Note: the PDK is modified. The flow below ran on ASAP7 with modified .lib files, in which the cells' delays, pin capacitances and power were randomly rescaled. The results are therefore not those of the original ASAP7. The other PDK files (.lef, .gds, wire RC) are unchanged.

--- src/rtl/vga_v_sync.sv ---
// Vertical line counter and sync/blanking generator for 640x480@60 VGA.
// Consumes the upstream horizontal count and its end-of-line pulse, and
// registers the vertical count, hsync/vsync, video_on, visible pixel
// coordinates and a start-of-frame pulse, all aligned to the same pixel.
//
// Ports:
//   i_clk          pixel clock
//   i_rst_n        synchronous active-low reset
//   i_h_count      horizontal position from the upstream counter
//   i_trig_v       upstream end-of-line pulse (coincident with h_count==0)
//   o_v_count      current line, 0..V_TOTAL-1
//   o_hsync        registered horizontal sync
//   o_vsync        registered vertical sync
//   o_video_on     high while the pixel is in the visible area
//   o_pixel_x      visible column, 0 when blanked
//   o_pixel_y      visible row, 0 when blanked
//   o_frame_start  one-cycle pulse marking pixel (0,0)
module vga_v_sync #(
   parameter int unsigned H_VISIBLE = 640,
   parameter int unsigned H_FP      = 16,
   parameter int unsigned H_SYNC    = 96,
   parameter int unsigned H_BP      = 48,
   parameter int unsigned V_VISIBLE = 480,
   parameter int unsigned V_FP      = 10,
   parameter int unsigned V_SYNC    = 2,
   parameter int unsigned V_BP      = 33,
   parameter logic        SYNC_POL  = 1'b0
) (
   input  logic       i_clk,
   input  logic       i_rst_n,
   input  logic [9:0] i_h_count,
   input  logic       i_trig_v,
   output logic [9:0] o_v_count,
   output logic       o_hsync,
   output logic       o_vsync,
   output logic       o_video_on,
   output logic [9:0] o_pixel_x,
   output logic [9:0] o_pixel_y,
   output logic       o_frame_start
);

   localparam int unsigned CW = 10;

   localparam logic [CW-1:0] C_H_VIS   = CW'(H_VISIBLE);
   localparam logic [CW-1:0] C_HS_BEG  = CW'(H_VISIBLE + H_FP);
   localparam logic [CW-1:0] C_HS_END  = CW'(H_VISIBLE + H_FP + H_SYNC);
   localparam logic [CW-1:0] C_H_TOT   = CW'(H_VISIBLE + H_FP + H_SYNC + H_BP);
   localparam logic [CW-1:0] C_V_VIS   = CW'(V_VISIBLE);
   localparam logic [CW-1:0] C_VS_BEG  = CW'(V_VISIBLE + V_FP);
   localparam logic [CW-1:0] C_VS_END  = CW'(V_VISIBLE + V_FP + V_SYNC);
   localparam logic [CW-1:0] C_V_LAST  = CW'(V_VISIBLE + V_FP + V_SYNC + V_BP - 1);

   logic          r_trig_d;
   logic [CW-1:0] r_v_count;
   logic          r_hsync;
   logic          r_vsync;
   logic          r_video_on;
   logic [CW-1:0] r_pixel_x;
   logic [CW-1:0] r_pixel_y;
   logic          r_frame_start;

   logic          w_advance;
   logic [CW-1:0] w_line;
   logic          w_hsync_act;
   logic          w_vsync_act;
   logic          w_video;

   // Effective line for this cycle and region decode on (h_count, line)
   always_comb begin
      w_advance   = i_trig_v & ~r_trig_d;
      w_line      = r_v_count;
      if (w_advance) begin
         w_line = (r_v_count == C_V_LAST) ? '0 : r_v_count + CW'(1);
      end
      // Out-of-range h_count falls outside both windows and is plain blanking
      w_hsync_act = (i_h_count >= C_HS_BEG) && (i_h_count < C_HS_END) &&
                    (i_h_count < C_H_TOT);
      w_vsync_act = (w_line >= C_VS_BEG) && (w_line < C_VS_END);
      w_video     = (i_h_count < C_H_VIS) && (w_line < C_V_VIS);
   end

   // Output registers; every output describes the same (h_count, line) pixel
   always_ff @(posedge i_clk) begin
      if (!i_rst_n) begin
         r_trig_d      <= 1'b0;
         r_v_count     <= '0;
         r_hsync       <= ~SYNC_POL;
         r_vsync       <= ~SYNC_POL;
         r_video_on    <= 1'b0;
         r_pixel_x     <= '0;
         r_pixel_y     <= '0;
         r_frame_start <= 1'b0;
      end else begin
         r_trig_d      <= i_trig_v;
         r_v_count     <= w_line;
         r_hsync       <= w_hsync_act ? SYNC_POL : ~SYNC_POL;
         r_vsync       <= w_vsync_act ? SYNC_POL : ~SYNC_POL;
         r_video_on    <= w_video;
         r_pixel_x     <= w_video ? i_h_count : '0;
         r_pixel_y     <= w_video ? w_line : '0;
         r_frame_start <= w_advance && (w_line == '0);
      end
   end

   assign o_v_count     = r_v_count;
   assign o_hsync       = r_hsync;
   assign o_vsync       = r_vsync;
   assign o_video_on    = r_video_on;
   assign o_pixel_x     = r_pixel_x;
   assign o_pixel_y     = r_pixel_y;
   assign o_frame_start = r_frame_start;

endmodule

--- config.mk ---
export PLATFORM = asap7
export DESIGN_NAME = vga_v_sync
export DESIGN_NICKNAME = d
export VERILOG_FILES = /design/src/rtl/vga_v_sync.sv
export SDC_FILE = /design/constraint.sdc
export NUM_CORES = 1
export LEC_CHECK = 0
export BC_NLDM_LIB_FILES = /design/modified/asap7sc7p5t_AO_RVT_FF_nldm_211120.lib /design/modified/asap7sc7p5t_INVBUF_RVT_FF_nldm_220122.lib /design/modified/asap7sc7p5t_OA_RVT_FF_nldm_211120.lib /design/modified/asap7sc7p5t_SIMPLE_RVT_FF_nldm_211120.lib /design/modified/asap7sc7p5t_SEQ_RVT_FF_nldm_220123.lib
export BUFFER_PORTS_ARGS = -buffer_cell BUFx2_ASAP7_75t_R
export CAP_MARGIN = 20
export CORE_ASPECT_RATIO = 2
export CORE_MARGIN = 1
export CORE_UTILIZATION = 56
export CORNER = BC
export CTS_CLUSTER_DIAMETER = 50
export DETAILED_ROUTE_END_ITERATION = 10
export GPL_TIMING_DRIVEN = 0
export HOLD_SLACK_MARGIN = 8.0
export PLACE_DENSITY = 0.86
export REMOVE_ABC_BUFFERS = 1
export SYNTH_ARGS = -nofsm -noshare
export SYNTH_HDL_FRONTEND = slang
export SYNTH_SLANG_ARGS = --single-unit
--- constraint.sdc ---
# times in ps, capacitances in fF
create_clock -name i_clk -period 398 [get_ports i_clk]
set_input_delay 119.4 -clock i_clk [delete_from_list [all_inputs] [get_ports i_clk]]
set_output_delay 119.4 -clock i_clk [all_outputs]
set_load 0.5 [all_outputs]
--- asap7_excerpts/config.mk ---
# Some lines of asap7/config.mk
# The design's config.mk overrides what is set with ?=.
export DONT_USE_CELLS          = *x1p*_ASAP7* *xp*_ASAP7*
export DONT_USE_CELLS          += SDF* ICG*
export IO_PLACER_H             ?= M4
export IO_PLACER_V             ?= M5
export PLACE_DENSITY ?= 0.60
export MIN_ROUTING_LAYER       ?= M2
export MIN_CLK_ROUTING_LAYER   ?= M4
export MAX_ROUTING_LAYER       ?= M7
--- asap7_excerpts/tech.lef ---
# Some lines of asap7/lef/asap7_tech_1x_201209.lef
LAYER M1
  TYPE ROUTING ;
  DIRECTION VERTICAL ;
  PITCH 0.036 ;
  WIDTH 0.018 ;
END M1
LAYER M2
  TYPE ROUTING ;
  DIRECTION HORIZONTAL ;
  WIDTH 0.018 ;
  PITCH 0.045 0.036 ;
END M2
LAYER M3
  TYPE ROUTING ;
  DIRECTION VERTICAL ;
  PITCH 0.036 ;
  WIDTH 0.018 ;
END M3
LAYER M4
  TYPE ROUTING ;
  DIRECTION HORIZONTAL ;
  PITCH 0.048 ;
  WIDTH 0.024 ;
END M4
LAYER M5
  TYPE ROUTING ;
  DIRECTION VERTICAL ;
  PITCH 0.048 ;
  WIDTH 0.024 ;
END M5
LAYER M6
  TYPE ROUTING ;
  DIRECTION HORIZONTAL ;
  PITCH 0.064 ;
  WIDTH 0.032 ;
END M6
LAYER M7
  TYPE ROUTING ;
  DIRECTION VERTICAL ;
  PITCH 0.064 ;
  WIDTH 0.032 ;
  TYPE ROUTING ;
  DIRECTION VERTICAL ;
END M7
# Some lines of asap7/lef/asap7sc7p5t_28_R_1x_220121a.lef
SITE asap7sc7p5t
  CLASS CORE ;
  SIZE 0.054 BY 0.270 ;
END asap7sc7p5t
--- asap7_excerpts/setRC.tcl ---
# Some lines of asap7/setRC.tcl
# Resistance in kohm and capacitance in fF, per um of wire. Final timing uses extracted values instead.
set_layer_rc -layer M2 -resistance 4.62311E-02 -capacitance 1.84542E-01
set_layer_rc -layer M3 -resistance 3.63251E-02 -capacitance 1.53955E-01
set_layer_rc -layer M4 -resistance 2.03083E-02 -capacitance 1.89434E-01
set_layer_rc -layer M5 -resistance 1.93005E-02 -capacitance 1.71593E-01
set_layer_rc -layer M6 -resistance 1.18619E-02 -capacitance 1.76146E-01
set_layer_rc -layer M7 -resistance 1.25311E-02 -capacitance 1.47030E-01
set_wire_rc -signal -resistance 3.23151E-02 -capacitance 1.73323E-01
set_wire_rc -clock -resistance 5.13971E-02 -capacitance 1.44549E-01
--- asap7_excerpts/modified/cells.lib ---
/* modified .lib (not the original values) */
/* Excerpt of the modified library that the flow read. Cells: for some kinds of gate, the type with
   the most instances after synthesis of run 1. Some cells of the worst setup path after layout of
   run 1 are included. Delay tables are given for some arcs of that path, cut to the rows and
   columns near its slews and loads. Where several tables fit an arc's edges, the slowest sets its
   delay; tables that set no delay on this path are left out. The other tables are samples, cut to
   their first index points. All files have the units and conditions of the first. Other cells,
   attributes and tables are omitted. */
/* /design/modified/asap7sc7p5t_AO_RVT_FF_nldm_211120.lib (modified) */
library (asap7sc7p5t_AO_RVT_FF_nldm_211120) {
  delay_model : table_lookup;
  capacitive_load_unit (1,ff);
  leakage_power_unit : "1pW";
  time_unit : "1ps";
  voltage_unit : "1V";
  input_threshold_pct_fall : 50;
  input_threshold_pct_rise : 50;
  nom_voltage : 0.77;
  output_threshold_pct_fall : 50;
  output_threshold_pct_rise : 50;
  slew_lower_threshold_pct_fall : 10;
  slew_lower_threshold_pct_rise : 10;
  slew_upper_threshold_pct_fall : 90;
  slew_upper_threshold_pct_rise : 90;
  lu_table_template (delay_template_7x7_x1) {
    variable_1 : input_net_transition;
    variable_2 : total_output_net_capacitance;
  }
  cell (AO21x1_ASAP7_75t_R) {
    area : 0.08748;
    leakage_power () {
      value : 113.181;
    }
    pin (Y) {
      direction : output;
      function : "(A1 * A2) + (B)";
    }
    pin (A1) {
      direction : input;
      capacitance : 0.589008;
    }
    pin (A2) {
      direction : input;
      capacitance : 0.602464;
    }
    pin (B) {
      direction : input;
      capacitance : 0.60274;
    }
  }
  cell (AOI211x1_ASAP7_75t_R) {
    area : 0.17496;
    pin (Y) {
      direction : output;
      function : "(!A1 * !B * !C) + (!A2 * !B * !C)";
      timing () {
        related_pin : "B";
        timing_sense : negative_unate;
        timing_type : combinational;
        when : "(!A1 * A2 * !C)";
        cell_rise (delay_template_7x7_x1) {
          index_1 ("10, 20, 40");
          index_2 ("11.52, 23.04, 46.08");
          values ( \
            "43.7663, 80.6899, 154.487", \
            "45.74, 82.7425, 156.538", \
            "49.9412, 86.8556, 160.642" \
          );
        }
      }
    }
    pin (A1) {
      direction : input;
      capacitance : 0.869981;
    }
    pin (A2) {
      direction : input;
      capacitance : 0.94715;
    }
    pin (B) {
      direction : input;
      capacitance : 0.926319;
    }
    pin (C) {
      direction : input;
      capacitance : 1.0067;
    }
  }
}
/* /design/modified/asap7sc7p5t_INVBUF_RVT_FF_nldm_220122.lib (modified) */
library (asap7sc7p5t_INVBUF_RVT_FF_nldm_211120) {
  lu_table_template (delay_template_7x7_x1) {
    variable_1 : input_net_transition;
    variable_2 : total_output_net_capacitance;
  }
  power_lut_template (power_template_7x7_x1) {
    variable_1 : input_transition_time;
    variable_2 : total_output_net_capacitance;
  }
  cell (BUFx2_ASAP7_75t_R) {
    area : 0.0729;
    leakage_power () {
      value : 99.1556;
    }
    pin (Y) {
      direction : output;
      function : "A";
      timing () {
        related_pin : "A";
        timing_sense : positive_unate;
        timing_type : combinational;
        cell_rise (delay_template_7x7_x1) {
          index_1 ("5, 10");
          index_2 ("1.44, 2.88");
          values ( \
            "8.59811, 10.1477", \
            "9.63125, 11.1769" \
          );
        }
      }
    }
    pin (A) {
      direction : input;
      capacitance : 0.432782;
    }
  }
  cell (INVx1_ASAP7_75t_R) {
    area : 0.04374;
    leakage_power () {
      value : 72.7341;
    }
    pin (Y) {
      direction : output;
      function : "!A";
      timing () {
        related_pin : "A";
        timing_sense : negative_unate;
        timing_type : combinational;
        cell_rise (delay_template_7x7_x1) {
          index_1 ("5, 10");
          index_2 ("0.72, 1.44");
          values ( \
            "5.61139, 7.74504", \
            "7.20825, 9.56193" \
          );
        }
      }
      internal_power () {
        related_pin : "A";
        rise_power (power_template_7x7_x1) {
          index_1 ("5, 10, 20");
          index_2 ("0.72, 1.44, 2.88");
          values ( \
            "0.220121, 0.226704, 0.232106", \
            "0.211939, 0.215901, 0.219911", \
            "0.214797, 0.216345, 0.217636" \
          );
        }
      }
    }
    pin (A) {
      direction : input;
      capacitance : 0.608507;
    }
  }
}
/* /design/modified/asap7sc7p5t_OA_RVT_FF_nldm_211120.lib (modified) */
library (asap7sc7p5t_OA_RVT_FF_nldm_211120) {
  lu_table_template (delay_template_7x7_x1) {
    variable_1 : input_net_transition;
    variable_2 : total_output_net_capacitance;
  }
  cell (OA21x2_ASAP7_75t_R) {
    area : 0.10206;
    leakage_power () {
      value : 250.993;
    }
    pin (Y) {
      direction : output;
      function : "(A1 * B) + (A2 * B)";
      timing () {
        related_pin : "A1";
        timing_sense : positive_unate;
        timing_type : combinational;
        cell_rise (delay_template_7x7_x1) {
          index_1 ("5, 10, 20");
          index_2 ("1.44, 2.88, 5.76");
          values ( \
            "14.0443, 16.3166, 20.209", \
            "15.3566, 17.6295, 21.5188", \
            "17.8726, 20.1221, 24.0035" \
          );
        }
      }
    }
    pin (A1) {
      direction : input;
      capacitance : 0.537971;
    }
    pin (A2) {
      direction : input;
      capacitance : 0.564186;
    }
    pin (B) {
      direction : input;
      capacitance : 0.553599;
    }
  }
}
/* /design/modified/asap7sc7p5t_SIMPLE_RVT_FF_nldm_211120.lib (modified) */
library (asap7sc7p5t_SIMPLE_RVT_FF_nldm_250407) {
  lu_table_template (delay_template_7x7) {
    variable_1 : input_net_transition;
    variable_2 : total_output_net_capacitance;
  }
  power_lut_template (power_template_7x7) {
    variable_1 : input_transition_time;
    variable_2 : total_output_net_capacitance;
  }
  cell (AND2x2_ASAP7_75t_R) {
    area : 0.08748;
    cell_leakage_power : 194.66;
    leakage_power () {
      value : 194.66;
    }
    pin (Y) {
      direction : output;
      function : "(A * B)";
      internal_power () {
        related_pin : "B";
        rise_power (power_template_7x7) {
          index_1 ("5, 10");
          index_2 ("1.44, 2.88");
          values ( \
            "1.15495, 1.19352", \
            "1.13748, 1.1712" \
          );
        }
      }
    }
    pin (A) {
      direction : input;
      capacitance : 0.51463;
    }
    pin (B) {
      direction : input;
      capacitance : 0.52508;
    }
  }
  cell (AND3x2_ASAP7_75t_R) {
    area : 0.10206;
    pin (Y) {
      direction : output;
      function : "(A * B * C)";
      timing () {
        related_pin : "B";
        timing_sense : positive_unate;
        timing_type : combinational;
        cell_rise (delay_template_7x7) {
          index_1 ("40, 80, 160, 320");
          index_2 ("1.44, 2.88");
          values ( \
            "25.7059, 28.5725", \
            "30.3948, 33.3287", \
            "36.9968, 40.0817", \
            "46.0647, 49.4741" \
          );
        }
      }
    }
    pin (A) {
      direction : input;
      capacitance : 0.595255;
    }
    pin (B) {
      direction : input;
      capacitance : 0.557225;
    }
    pin (C) {
      direction : input;
      capacitance : 0.587421;
    }
  }
  cell (AND5x1_ASAP7_75t_R) {
    area : 0.11664;
    pin (Y) {
      direction : output;
      function : "(A * B * C * D * E)";
      timing () {
        related_pin : "E";
        timing_sense : positive_unate;
        timing_type : combinational;
        cell_fall (delay_template_7x7) {
          index_1 ("10, 20");
          index_2 ("5.76, 11.52");
          values ( \
            "29.4498, 42.407", \
            "32.7163, 45.6607" \
          );
        }
      }
    }
    pin (A) {
      direction : input;
      capacitance : 0.514861;
    }
    pin (B) {
      direction : input;
      capacitance : 0.474145;
    }
    pin (C) {
      direction : input;
      capacitance : 0.47286;
    }
    pin (D) {
      direction : input;
      capacitance : 0.472567;
    }
    pin (E) {
      direction : input;
      capacitance : 0.509969;
    }
  }
  cell (NAND2x1_ASAP7_75t_R) {
    area : 0.08748;
    cell_leakage_power : 108.804;
    leakage_power () {
      value : 108.804;
    }
    pin (Y) {
      direction : output;
      function : "(!A) + (!B)";
      timing () {
        related_pin : "B";
        timing_sense : negative_unate;
        timing_type : combinational;
        cell_fall (delay_template_7x7) {
          index_1 ("5, 10");
          index_2 ("1.44, 2.88, 5.76");
          values ( \
            "3.96578, 5.74007, 9.2406", \
            "4.82811, 6.63984, 10.1489" \
          );
        }
      }
    }
    pin (A) {
      direction : input;
      capacitance : 0.852394;
    }
    pin (B) {
      direction : input;
      capacitance : 0.853634;
    }
  }
  cell (NOR3x1_ASAP7_75t_R) {
    area : 0.16038;
    cell_leakage_power : 58.6689;
    leakage_power () {
      value : 58.6689;
    }
    pin (Y) {
      direction : output;
      function : "(!A * !B * !C)";
      timing () {
        related_pin : "A";
        timing_sense : negative_unate;
        timing_type : combinational;
        cell_rise (delay_template_7x7) {
          index_1 ("5, 10");
          index_2 ("0.72, 1.44");
          values ( \
            "6.94205, 9.07792", \
            "8.35196, 10.5165" \
          );
        }
      }
    }
    pin (A) {
      direction : input;
      capacitance : 1.29171;
    }
    pin (B) {
      direction : input;
      capacitance : 1.25684;
    }
    pin (C) {
      direction : input;
      capacitance : 1.22148;
    }
  }
  cell (OR4x1_ASAP7_75t_R) {
    area : 0.10206;
    cell_leakage_power : 128.385;
    leakage_power () {
      value : 128.385;
    }
    pin (Y) {
      direction : output;
      function : "(A) + (B) + (C) + (D)";
    }
    pin (A) {
      direction : input;
      capacitance : 0.56496;
    }
    pin (B) {
      direction : input;
      capacitance : 0.527735;
    }
    pin (C) {
      direction : input;
      capacitance : 0.526607;
    }
    pin (D) {
      direction : input;
      capacitance : 0.542181;
    }
  }
  cell (OR5x2_ASAP7_75t_R) {
    area : 0.13122;
    pin (Y) {
      direction : output;
      function : "(A) + (B) + (C) + (D) + (E)";
      timing () {
        related_pin : "C";
        timing_sense : positive_unate;
        timing_type : combinational;
        cell_fall (delay_template_7x7) {
          index_1 ("10, 20");
          index_2 ("2.88, 5.76, 11.52");
          values ( \
            "27.4063, 31.1839, 37.2831", \
            "28.5831, 32.3616, 38.4473" \
          );
        }
      }
    }
    pin (A) {
      direction : input;
      capacitance : 0.487846;
    }
    pin (B) {
      direction : input;
      capacitance : 0.449387;
    }
    pin (C) {
      direction : input;
      capacitance : 0.447676;
    }
    pin (D) {
      direction : input;
      capacitance : 0.44757;
    }
    pin (E) {
      direction : input;
      capacitance : 0.483667;
    }
  }
  cell (TIELOx1_ASAP7_75t_R) {
    area : 0.04374;
    cell_leakage_power : 2.23825;
    leakage_power () {
      value : 2.23825;
    }
    pin (L) {
      direction : output;
      function : "0";
    }
  }
  cell (XNOR2x2_ASAP7_75t_R) {
    area : 0.16038;
    cell_leakage_power : 172.889;
    leakage_power () {
      value : 172.889;
    }
    pin (Y) {
      direction : output;
      function : "(A * B) + (!A * !B)";
      timing () {
        related_pin : "A";
        timing_sense : non_unate;
        timing_type : combinational;
        cell_rise (delay_template_7x7) {
          index_1 ("5, 10, 20");
          index_2 ("1.44, 2.88, 5.76");
          values ( \
            "13.6853, 15.1818, 17.8685", \
            "14.4479, 15.9479, 18.6319", \
            "15.7825, 17.2806, 19.9716" \
          );
        }
      }
    }
    pin (A) {
      direction : input;
      capacitance : 0.822502;
    }
    pin (B) {
      direction : input;
      capacitance : 0.770898;
    }
  }
}
/* /design/modified/asap7sc7p5t_SEQ_RVT_FF_nldm_220123.lib (modified) */
library (asap7sc7p5t_SEQ_RVT_FF_nldm_220123) {
  lu_table_template (delay_template_7x7) {
    variable_1 : input_net_transition;
    variable_2 : total_output_net_capacitance;
  }
  power_lut_template (passive_power_template_7x1) {
    variable_1 : input_transition_time;
  }
  cell (DFFHQNx1_ASAP7_75t_R) {
    area : 0.2916;
    leakage_power () {
      value : 322.494;
    }
    pin (QN) {
      direction : output;
      function : "IQN";
      timing () {
        related_pin : "CLK";
        timing_sense : non_unate;
        timing_type : rising_edge;
        cell_rise (delay_template_7x7) {
          index_1 ("5, 10, 20");
          index_2 ("0.72, 1.44, 2.88");
          values ( \
            "35.7802, 39.3114, 45.0849", \
            "37.4475, 40.9365, 46.7165", \
            "40.1652, 43.6985, 49.4709" \
          );
        }
      }
    }
    pin (CLK) {
      direction : input;
      capacitance : 0.422828;
      internal_power () {
        when : "(!D * !QN)";
        fall_power (passive_power_template_7x1) {
          index_1 ("5, 10");
          values ( \
            "1.43068, 1.41913" \
          );
        }
      }
    }
    pin (D) {
      direction : input;
      capacitance : 0.503293;
    }
    ff (IQN,IQNN) {
      clocked_on : "CLK";
      next_state : "!D";
    }
  }
}
Results with the modified .lib:
* Yosys cells after proc, flatten, opt, wreduce, memory -nomap -nowiden
Index checks and enable logic that the tools add are counted.
Widths: inputs -> output; s select.
** Word-level totals
- Register bits :: 35
- Input bits :: 13
- Output and inout port bits :: 34
- Word-level logic and storage cells :: 30
** Operators by class
- Add/subtract/negate cells :: 1
- Magnitude comparators :: 7
- Equality and inequality tests :: 1
- Multiplexer cells :: 4
- Bitwise gates (word level) :: 2
- Reductions and logical operators :: 7
** Operators by type and width (count)
- $lt 10x10->1 const B :: 3
- $lt 10x9->1 const B :: 2
- $mux 10 :: 2
- $add 10x1->10 const B :: 1
- $eq 10x10->1 const B :: 1
- $ge 10x10->1 const B :: 1
- $ge 10x9->1 const B :: 1
- $logic_not 10->1 :: 1
- $logic_and 1x1->1 :: 5
- $mux 1 :: 2
- $reduce_and 2->1 :: 1
- $and 1x1->1 :: 1
- $not 1->1 :: 1

* Depth between registers and ports, before layout
Gate-level depths: netlist of run 1.
- Word-level depth :: 6
- Gate-level depth with buffers :: 7
- Mapped depth without buffers :: 5

* Worst setup path after synthesis of run 1
No wires, ideal clock.
- Path kind :: in2reg
- From :: in i_trig_v
- To :: reg r_pixel_y[5], in the netlist o_pixel_y[5]
- Setup time :: 16.0 ps
- Arrival time :: 217.7 ps
- Required time :: 382.0 ps
- Path slack :: 164.3 ps
- Stages on the path :: 6
- Buffers on the path :: 1
- Path through :: NAND2x1 > OR5x2 > AND5x1 > AOI211x1 > BUFx6f > AND3x2
** On the way
- Longest elaborated chain between the ends :: 5
** Ends and longest elaborated chain
- from (decl) :: RTL line 32 : input logic i_trig_v,
- $and 1x1->1 * :: RTL line 70 : w_advance = i_trig_v & ~r_trig_d;
- $mux 10 * :: RTL line 72 : if (w_advance) begin
- $lt 10x9->1 :: RTL line 79 : w_video = (i_h_count < C_H_VIS) && (w_line < C_V_VIS);
- $logic_and 1x1->1 :: RTL line 79
- $reduce_and 2->1 (no line)
- to (signal assigned) :: RTL line 100 : r_pixel_y <= w_video ? w_line : '0;
- to (decl) :: RTL line 59 : logic [CW-1:0] r_pixel_y;
Mark *: on every way between the ends. The rest lies on a longest branch, timed or not.
A chain may end at the register's enable or synchronous reset.

* Worst setup path after layout of run 1
- From :: in i_trig_v
- To :: reg r_pixel_y[2], in the netlist o_pixel_y[2]
The elaborated chain is that of the path after synthesis.

* The excerpt's cells in the synthesized netlist of run 1
** Cells by type
- INVx1 :: count 37, total area 1.618 sq um
- DFFHQNx1 :: count 35, total area 10.206 sq um
- AND2x2 :: count 23, total area 2.012 sq um
- XNOR2x2 :: count 7, total area 1.123 sq um
- OR4x1 :: count 5, total area 0.510 sq um
- BUFx2 :: count 5, total area 0.364 sq um
- AND3x2 :: count 4, total area 0.408 sq um
- AO21x1 :: count 4, total area 0.350 sq um
- NAND2x1 :: count 4, total area 0.350 sq um
- AND5x1 :: count 3, total area 0.350 sq um
- NOR3x1 :: count 2, total area 0.321 sq um
- AOI211x1 :: count 1, total area 0.175 sq um
- OR5x2 :: count 1, total area 0.131 sq um
- OA21x2 :: count 1, total area 0.102 sq um
- TIELOx1 :: count 1, total area 0.044 sq um
- types not in the excerpt (11) :: count 26, total area 2.989 sq um
- total :: count 159, total area 21.054 sq um

* Worst setup path after layout of run 1, arc by arc
Loads are pin plus wire capacitance. Wire resistance can move a delay away from a plain table lookup.
** Start of the path
- Path kind :: in2reg
- Input arrival :: 119.4 ps
** Arc by arc
- BUFx2 :: arc A to Y, edges rise to rise, wire delay to the input 0.0 ps, input slew 0.1 ps, load 2.23 fF, cell delay 8.4 ps, output arrival 127.8 ps
- NAND2x1 :: arc B to Y, edges rise to fall, wire delay to the input 0.2 ps, input slew 6.7 ps, load 4.63 fF, cell delay 8.0 ps, output arrival 136.0 ps
- OR5x2 :: arc C to Y, edges fall to fall, wire delay to the input 0.2 ps, input slew 15.2 ps, load 4.76 fF, cell delay 30.3 ps, output arrival 166.5 ps
- AND5x1 :: arc E to Y, edges fall to fall, wire delay to the input 0.3 ps, input slew 16.1 ps, load 2.01 fF, cell delay 22.9 ps, output arrival 189.7 ps
- AOI211x1 :: arc B to Y, edges fall to rise, wire delay to the input 0.3 ps, input slew 12.7 ps, load 13.08 fF, cell delay 48.7 ps, output arrival 238.7 ps
- AND3x2 :: arc B to Y, edges rise to rise, wire delay to the input 1.0 ps, input slew 103.9 ps, load 0.67 fF, cell delay 30.8 ps, output arrival 270.5 ps
** End of the path
- Arrival time :: 270.5 ps
- Required time :: 412.0 ps
- Path slack :: 141.5 ps

Results with the modified .lib:
==> results of run 1 <==
cell families (layout without fill, tap and decap cells):
group | count (synthesis) | count (layout)
AND/OR/NAND/NOR | 63 | 63
buffers and inverters | 45 | 90
flip-flops | 35 | 35
AO/OA/AOI/OAI | 8 | 8
XOR/XNOR | 7 | 7
other | 1 | 1
layer usage:
metal | wire (um) | global-route usage | vias to the layer above | share of wire
M1 | - | - | 575 | -
M2 | 96 | 0.0952 | 662 | 0.27
M3 | 193 | 0.156 | 90 | 0.55
M4 | 34 | 0.0311 | 30 | 0.097
M5 | 27 | 0.0455 | 0 | 0.077
M6 | 0 | 0 | 0 | 0
M7 | 0 | 0 | - | 0
cell type report:
| class | count | area [um^2] | share of cell area |
|---|---|---|---|
| sequential | 35 | 10.2 | 0.393 |
| multi-input combinational | 78 | 8.38 | 0.323 |
| timing repair buffer | 46 | 3.35 | 0.129 |
| tap | 62 | 1.81 | 0.0697 |
| inverter | 37 | 1.62 | 0.0624 |
| clock buffer | 6 | 0.481 | 0.0185 |
| clock inverter | 1 | 0.0583 | 0.00225 |
| tie | 1 | 0.0437 | 0.00169 |
state kept, by name, indices dropped and copies added, names as in the netlist:
register and count:
o_frame_start 1, o_v_count 10, o_pixel_x 10, o_hsync 1, r_trig_d 1, o_vsync 1, o_video_on 1, o_pixel_y 10
final timing paths:
kind	from	to	slack (ps)	cells past startpoint
hold reg to reg	o_v_count[0]	o_v_count[0]	59	2
setup / recovery	i_trig_v	o_pixel_y[2]	141	6
setup reg to reg	o_v_count[2]	o_pixel_y[2]	183	5
hold / removal	o_v_count[0]	o_v_count[0]	59	2
through the flow:
stage	utilization	total power, mW
after floorplan	-	0.294
after global placement	0.712	0.307
after detailed placement	0.712	0.307
after CTS	0.727	0.382
after global routing	0.727	0.386
final	0.727	0.381
power by group:
group	internal, mW	total, mW	switching, mW
Sequential	0.268	0.270	0.00167
Combinational	0.0211	0.0294	0.00832
Clock	0.0463	0.0819	0.0356
Yosys cell counts, drive strengths merged:
cell type / number
NOR2: 1
AO31: 1
OR3: 7
INV: 37
XNOR2: 7
NAND2: 4
BUF: 8
AND3: 10
OR5: 2
OR2: 4
AO22: 1
OA21: 1
NAND3: 2
AOI211: 1
AO21: 4
TIELO: 1
AND5: 3
NOR3: 2
OR4: 5
AND2: 23
DFFHQN: 35
worst max-delay path: stages:
cell and delay [ps]:
BUFx2 8, NAND2x1 8, OR5x2 30, AND5x1 23
AOI211x1 49, AND3x2 31
==> metrics.md, run 1 <==
| Metric | Value |
|---|---|
| Post_cts resized | `0` |
| Placed Instances | `259` |
| Worst slew pin tran | `111 ps` |
| Final cell count without fillers | `266` |
| Xor/xnor share of the synthesized area | `0.0533` |
| Pre-CTS setup slack | `111 ps` |
| Commonest non-fill, non-tap cells in the layout | `BUFx2 (51), INVx1 (37), DFFHQNx1 (35)` |
| Core box area | `35.7 um^2` |
| Hold Buf Count CTS | `0` |
| Highest Clock Rate | `3900 MHz` |
| Hold Path Class | `reg -> reg` |
| Setup crit end kind | `flop` |
| Clk Latency, worst-skew pair | `23 ps` |
| Simple-Gate Fraction of Synth Area | `0.298` |
| Vias | `1357` |
| RSZ-0062 raised after global routing | `no` |
| Die area | `67.6 um^2` |
| Synthesis-stage register bit count | `35` |
| Clock Tree Root | `BUFx2` |
| Mapped Avg Cell Area | `0.132 um^2` |
| Global-route wire length before repair | `566 um` |
| IO Count | `47` |
| Number of CTS-inserted buffers | `5` |
| Setup TNS | `0 ps` |
| Clk_skew | `2.15 ps` |
| Fin. Hold Viols | `0` |
| Worst Path Required | `412 ps` |
| Post-CTS Setup Inserts | `0` |
| Vias/cell | `5.10` |
| Max Buffers Root-to-Sink | `2` |
| # nets final | `217` |
| Status | `finished clean` |
| Post-synth cell types | `26` |
| Final antenna-violating net count | `0` |
| Die Wd | `6.34 um` |
| GRT Residual Overflow | `0` |
| Worst setup margin | `141 ps` |
| 1st-iter DRT viols | `14` |
| Placed inst area | `25.4 um^2` |
| Area share of the largest cell type after synthesis | `0.485` |
| Max cap viols | `0` |
| VDD IR max | `3710 uV` |
| P&R area growth vs syn | `23.3%` |
| Drt total wl | `352 um` |
| # port buffers | `46` |
| WL/cell | `1.32 um` |
| CTS tree | `done` |
| Sequential area share after synthesis | `0.485` |
| LEAKAGE | `29.1 nW` |
| Post-route DRC | `0` |
| Compound-gate portion of the synthesized area | `0.0471` |
| H-tree Lvls | `2` |
| Share of layout cells above drive strength 1 | `0.471` |
| Startpoint types | `input port` |
| Critical path arrival | `271 ps` |
| Final max-slew violation count | `0` |
| Vias in the first global route | `1397` |
| DPL Wire Length | `294 um` |
| CP max FO | `20` |
| Clk sink count | `35` |
| Worst hold margin | `58.6 ps` |
| Tot GR Track Use | `0.0674` |
| Crit Path Class | `in -> reg` |
| DR pass1 iterations | `3` |
| Largest family of logic cells by synthesized area | `simple AND/OR/NAND/NOR gates` |
| Pin count of the biggest net entering global routing | `21` |
| Placement Rows | `31` |
| Ant. Diodes | `0` |
| Final critical-path required period | `257 ps` |
| Slew headroom | `0.654` |
| Post-Syn Area | `21.1 um^2` |
| Starting density of the core | `0.590` |
| Ranking of synthesized cells by area | `DFFHQNx1 (48%), AND2x2 (9.6%), INVx1 (7.7%)` |
| Final Wtd Congestion | `0.543` |
| Post-synth top area cell | `DFFHQNx1` |
| Fillers | `202` |
| Die H | `10.7 um` |
| PwrDens | `14700 nW/um^2` |
| Leading cell type in the layout, fill and taps excluded | `BUFx2` |
| Fin area | `26.0 um^2` |
| Clk slew on worst S/H paths | `13 ps` |
| Final period utilization | `0.644` |
| Post-Syn Instances | `159` |
| Setup violations, final | `0` |
| Adder-cell area share of the yosys netlist | `0` |
| Yosys warnings | `1` |
(Power assumes the default switching activity.)
==> run 2, diff against run 1 <==
ABC_AREA = 1   (was default)
CORE_UTILIZATION = 55   (was 56)
PLACE_DENSITY = 0.82   (was 0.86)
clock period = 243 ps   (was 398 ps; I/O delays follow)
Results with the modified .lib:
==> metrics.md, run 2 <==
| Metric | Value |
|---|---|
| Drt total wl | `409 um` |
| Yosys warnings | `1` |
| Clk_skew | `1.66 ps` |
| Ranking of synthesized cells by area | `DFFHQNx1 (35%), NAND3x1 (15%), NAND2x1 (9.2%)` |
| Post-synth cell types | `31` |
| Synthesis-stage register bit count | `35` |
| Post-synth top area cell | `DFFHQNx1` |
| Post-Syn Instances | `223` |
| Die area | `88.5 um^2` |
| R2r worst-path depth | `7` |
| WL/cell | `1.18 um` |
| WHS Path Cells | `3` |
| Pin count of the biggest net entering global routing | `22` |
| 1st-iter DRT viols | `10` |
| Setup violations, final | `0` |
| Post_cts resized | `0` |
| LEAKAGE | `35.8 nW` |
| Fin area | `34.2 um^2` |
| Final period utilization | `0.805` |
| Startpoint types | `flop` |
| Top post-synthesis cells by count | `INVx1 (44), DFFHQNx1 (35), NAND2x1 (31)` |
| Worst slew pin tran | `86.0 ps` |
| Sequential area share after synthesis | `0.347` |
| CP max FO | `21` |
| Final critical-path required period | `196 ps` |
| Max Buffers Root-to-Sink | `2` |
| P&R area growth vs syn | `16.4%` |
| Hold Buf Count CTS | `0` |
| Commonest non-fill, non-tap cells in the layout | `BUFx2 (52), INVx1 (44), DFFHQNx1 (35)` |
| Synth Flop Type | `DFFHQNx1` |
| Mapped Avg Cell Area | `0.132 um^2` |
| Slew headroom | `0.731` |
| Crit Path Class | `reg -> reg` |
| Post-Syn Area | `29.4 um^2` |
| Max cap viols | `0` |
| Final max-slew violation count | `0` |
| Post-CTS Setup Inserts | `0` |
| Placed inst area | `33.7 um^2` |
| Most common cell in the netlist | `INVx1` |
| Clk sink count | `35` |
| Setup TNS | `0 ps` |
| Clock Tree Root | `BUFx2` |
| Number of CTS-inserted buffers | `5` |
| Ant. Diodes | `0` |
| # nets final | `283` |
| Final Wtd Congestion | `0.524` |
| Clk slew on worst S/H paths | `14 ps` |
| Vias in the first global route | `1754` |
| DPL Wire Length | `346 um` |
| VDD IR max | `10700 uV` |
| M3 wire len | `224 um` |
| # port buffers | `46` |
| Worst hold margin | `50.9 ps` |
| Clk Latency, worst-skew pair | `23 ps` |
| RSZ-0062 raised after global routing | `no` |
| Setup crit end kind | `flop` |
| Final antenna-violating net count | `0` |
| Fillers | `272` |
| Vias/cell | `4.72` |
| Critical path arrival | `211 ps` |
| Area share of the largest cell type after synthesis | `0.347` |
| Post-route DRC | `0` |
| IO Count | `47` |
| Worst Path Required | `258 ps` |
| Starting density of the core | `0.559` |
| Tot GR Track Use | `0.0611` |
| Die Wd | `7.17 um` |
| DRT M2 WL | `125 um` |
| Highest Clock Rate | `5110 MHz` |
| Core box area | `52.6 um^2` |
| GRT Residual Overflow | `0` |
| Placement Rows | `38` |
| Vias | `1639` |
| FFs w/ async S/R, synth | `0` |
| Status | `finished clean` |
| Leading cell type in the layout, fill and taps excluded | `BUFx2` |
| PwrDens | `18900 nW/um^2` |
| Fin. Hold Viols | `0` |
| DR pass1 iterations | `2` |
| Worst setup margin | `47.4 ps` |
| Die H | `12.3 um` |
| H-tree Lvls | `2` |
| Global-route wire length before repair | `696 um` |
| Hold Path Class | `reg -> reg` |
| Pre-CTS setup slack | `35.1 ps` |
| Routed wl M4 | `40 um` |
| Share of layout cells above drive strength 1 | `0.410` |
| CTS tree | `done` |
run 2: changes by cell type in the layout (fill, tap and decap cells not counted), moves of 5 or more:
cell and delta:
AND2x2 -21, AND3x1 -6, INVx1 +7, INVx2 +14
INVx3 +13, INVx4 +5, NAND2x1 +27, NAND3x1 +26
NAND3x2 +6, NOR2x1 +10, OR3x1 -5, XNOR2x2 -6
run 2: kinds of logic (layout without fill, tap and decap cells):
family / Yosys count / after routing / synth area share
AOI/OAI and AO/OA: 8 / 8 / 0.0292
DFF: 35 / 35 / 0.347
and+or+nand+nor: 90 / 90 / 0.398
xor gates and xnor gates: 6 / 6 / 0.0332
other: 1 / 1 / 0.00149
buffers and inverters: 83 / 131 / 0.191
run 2: critical path, cell delays in order (launching register included):
cell and delay (ps):
DFFHQNx1 74, NOR2x2 20, NAND2x1 11, OAI21x1 9
NAND3x1 8, INVx1 10, NAND3x2 26, AND2x4 21
run 2: power by group:
group	leakage [nW]	switching [mW]	internal (mW)	total [mW]
combinational	23.2	0.0249	0.0427	0.0676
sequential	12.1	0.00569	0.440	0.445
clock	0.516	0.0624	0.0710	0.133
run 2: worst paths after layout:
check | startpoint | endpoint | slack (ps)
setup reg to reg | o_v_count[0] | o_video_on | 47
setup / recovery | o_v_count[0] | o_video_on | 47
hold reg to reg | o_v_count[7] | o_v_count[7] | 51
hold / removal | o_v_count[7] | o_v_count[7] | 51
run 2: routing by layer:
layer  GRT usage  share of wire
M3         0.141           0.55
M6             0              0
M4        0.0359          0.098
M5        0.0210          0.044
M7             0              0
M2        0.0973           0.31
run 2: layout make-up:
| cell class | count | area (um^2) | share of cell area |
|---|---|---|---|
| Inverter | 77 | 4.30 | 0.126 |
| Clock inverter | 2 | 0.146 | 0.00426 |
| Timing Repair Buffer | 46 | 3.35 | 0.0979 |
| Sequential cell | 35 | 10.2 | 0.298 |
| Tie cell | 1 | 0.0437 | 0.00128 |
| Tap cell | 76 | 2.22 | 0.0647 |
| Clock buffer | 6 | 0.437 | 0.0128 |
| Multi-Input combinational cell | 104 | 13.5 | 0.395 |
run 2: through the flow:
stage                     total power [mW]  utilization  instances
after floorplan                      0.502            -        217
after global placement               0.526        0.640        339
after detailed placement             0.527        0.640        339
after CTS                            0.648        0.651        347
after global routing                 0.656        0.651        347
final                                0.646        0.651        347
==> run 3, diff against run 2 <==
CORE_UTILIZATION = 50   (was 55)
PLACE_DENSITY = 0.79   (was 0.82)
clock period = 160 ps   (was 243 ps; I/O delays follow)
Results with the modified .lib:
==> metrics.md, run 3 (synthesis gave the netlist of run 2 again) <==
| Metric | Value |
|---|---|
| Setup TNS | `0 ps` |
| Drt total wl | `438 um` |
| # port buffers | `46` |
| Sequential Power Share | `0.675` |
| Clk_skew | `2.45 ps` |
| H-tree Lvls | `2` |
| Max cap viols | `0` |
| # nets final | `298` |
| CTS tree | `done` |
| Routed wl M4 | `30 um` |
| Vias | `1708` |
| Net Sw Frac | `0.138` |
| Global-route wire length before repair | `711 um` |
| Leading cell type in the layout, fill and taps excluded | `BUFx2` |
| Top layer in use | `M5` |
| Die Wd | `7.42 um` |
| CP max FO | `20` |
| Vias/cell | `4.71` |
| Share of layout cells above drive strength 1 | `0.460` |
| Max Buffers Root-to-Sink | `2` |
| GRT Residual Overflow | `0` |
| Clock share of power | `0.206` |
| Final max-slew violation count | `0` |
| 1st-iter DRT viols | `8` |
| Commonest non-fill, non-tap cells in the layout | `BUFx2 (51), INVx1 (43), NAND2x1 (31), DFFHQNx1 (31), NAND3x1 (28)` |
| VDD IR max | `15100 uV` |
| Fin util | `0.641` |
| Final period utilization | `0.981` |
| Post-route DRC | `0` |
| Die area | `95.4 um^2` |
| Pin count of the biggest net entering global routing | `21` |
| Placement Rows | `39` |
| LEAKAGE | `39.2 nW` |
| Final Wtd Congestion | `0.503` |
| Starting density of the core | `0.523` |
| Hold Buf Count CTS | `0` |
| DPL Wire Length | `353 um` |
| DR pass1 iterations | `4` |
| Highest Clock Rate | `6370 MHz` |
| Clk Latency, worst-skew pair | `23 ps` |
| Clk sink count | `35` |
| Worst Path Required | `177 ps` |
| Status | `finished clean` |
| Clock Tree Root | `BUFx2` |
| P&R area growth vs syn | `22.7%` |
| Setup violations, final | `0` |
| Core box area | `56.3 um^2` |
| Setup crit end kind | `flop` |
| Pint | `0.858 mW` |
| Die H | `12.8 um` |
| Worst slew pin tran | `40.8 ps` |
| Clk slew on worst S/H paths | `14 ps` |
| Worst setup margin | `2.97 ps` |
| Power share of the combinational group | `0.119` |
| Startpoint types | `flop` |
| WL/cell | `1.21 um` |
| Switch Pwr | `0.138 mW` |
| Ant. Diodes | `0` |
| Hold Path Class | `in -> reg` |
| Final antenna-violating net count | `0` |
| Final critical-path required period | `157 ps` |
| Critical path arrival | `174 ps` |
| Crit Path Class | `reg -> reg` |
| PwrDens | `27600 nW/um^2` |
| IO Count | `47` |
| Slew headroom | `0.872` |
| Number of CTS-inserted buffers | `5` |
| Tot GR Track Use | `0.0597` |
| Vias in the first global route | `1686` |
| Pre-CTS setup slack | `-42.6 ps` |
| RSZ-0062 raised after global routing | `yes` |
| DRT M2 WL | `132 um` |
| M3 wire len | `250 um` |
| Fin. Hold Viols | `0` |
==> run 3: cell types whose count changed in the layout (fill, tap and decap cells not counted), moves of 2 or more <==
cell	before	now
BUFx3	0	12
BUFx6f	0	2
DFFHQNx1	35	31
DFFHQNx2	0	4
INVx2	15	17
INVx3	13	10
==> run 3: power groups by stage <==
stage	combinational [mW]	sequential (mW)	clock [mW]
6_report	0.119	0.672	0.205
5_1_grt	0.123	0.672	0.220
4_1_cts	0.114	0.674	0.210
3_5_place_dp	0.103	0.697	0
3_3_place_gp	0.102	0.697	0
2_1_floorplan	0.0660	0.696	0
==> run 3: worst paths after layout <==
kind | start | end | slack, ps | depth (start not counted)
max | o_v_count[0] | o_video_on | 3 | 9
min | i_trig_v | r_trig_d | 30 | 3
max reg2reg | o_v_count[0] | o_video_on | 3 | 9
min reg2reg | o_v_count[7] | o_v_count[7] | 51 | 3
==> run 3: worst max-delay path: stages, from the launching register on <==
cell	delay [ps]
DFFHQNx2	44
BUFx6f	11
BUFx3	11
NAND2x1	7
NOR3x1	10
NAND3x1	13
NAND3x2	8
NAND2x2	8
INVx8	13
AND2x4	19
==> run 3: what timing repair did <==
action / 4_1_cts / 5_1_grt
setup buffers: 3 / 11
pin swaps: 1 / 2
endpoints found under the setup margin: 22 / 21
hold endpoints to repair: 0 / 0
gates resized for setup: 7 / 5
gates cloned: 1 / 0
==> run 3: layout make-up <==
type | instances | area (um^2)
Inverter | 77 | 4.39
Tap cell | 78 | 2.27
Multi-Input combinational cell | 105 | 13.9
Clock buffer | 6 | 0.481
Sequential cell | 35 | 10.3
Fill cell | 318 | 20.2
Tie cell | 1 | 0.0437
Timing Repair Buffer | 60 | 4.69
Clock inverter | 1 | 0.0583
==> run 3: through the flow <==
step / power, mW / instances / instance area [um^2] / hold slack [ps]
3_3_place_gp: 0.799 / 341 / 33.7 / 51.1
6_report: 0.997 / 363 / 36.1 / 30.3
5_1_grt: 1.01 / 363 / 36.1 / 28.6
2_1_floorplan: 0.762 / 217 / 28.1 / 44.8
3_5_place_dp: 0.800 / 341 / 33.7 / 50.5
4_1_cts: 0.998 / 352 / 35.0 / 29.5
==> run 3: routing by layer <==
layer	global-route usage	vias up
M3	0.138	68
M4	0.0223	31
M7	0	-
M1	-	745
M5	0.0318	0
M6	0	0
M2	0.0959	864
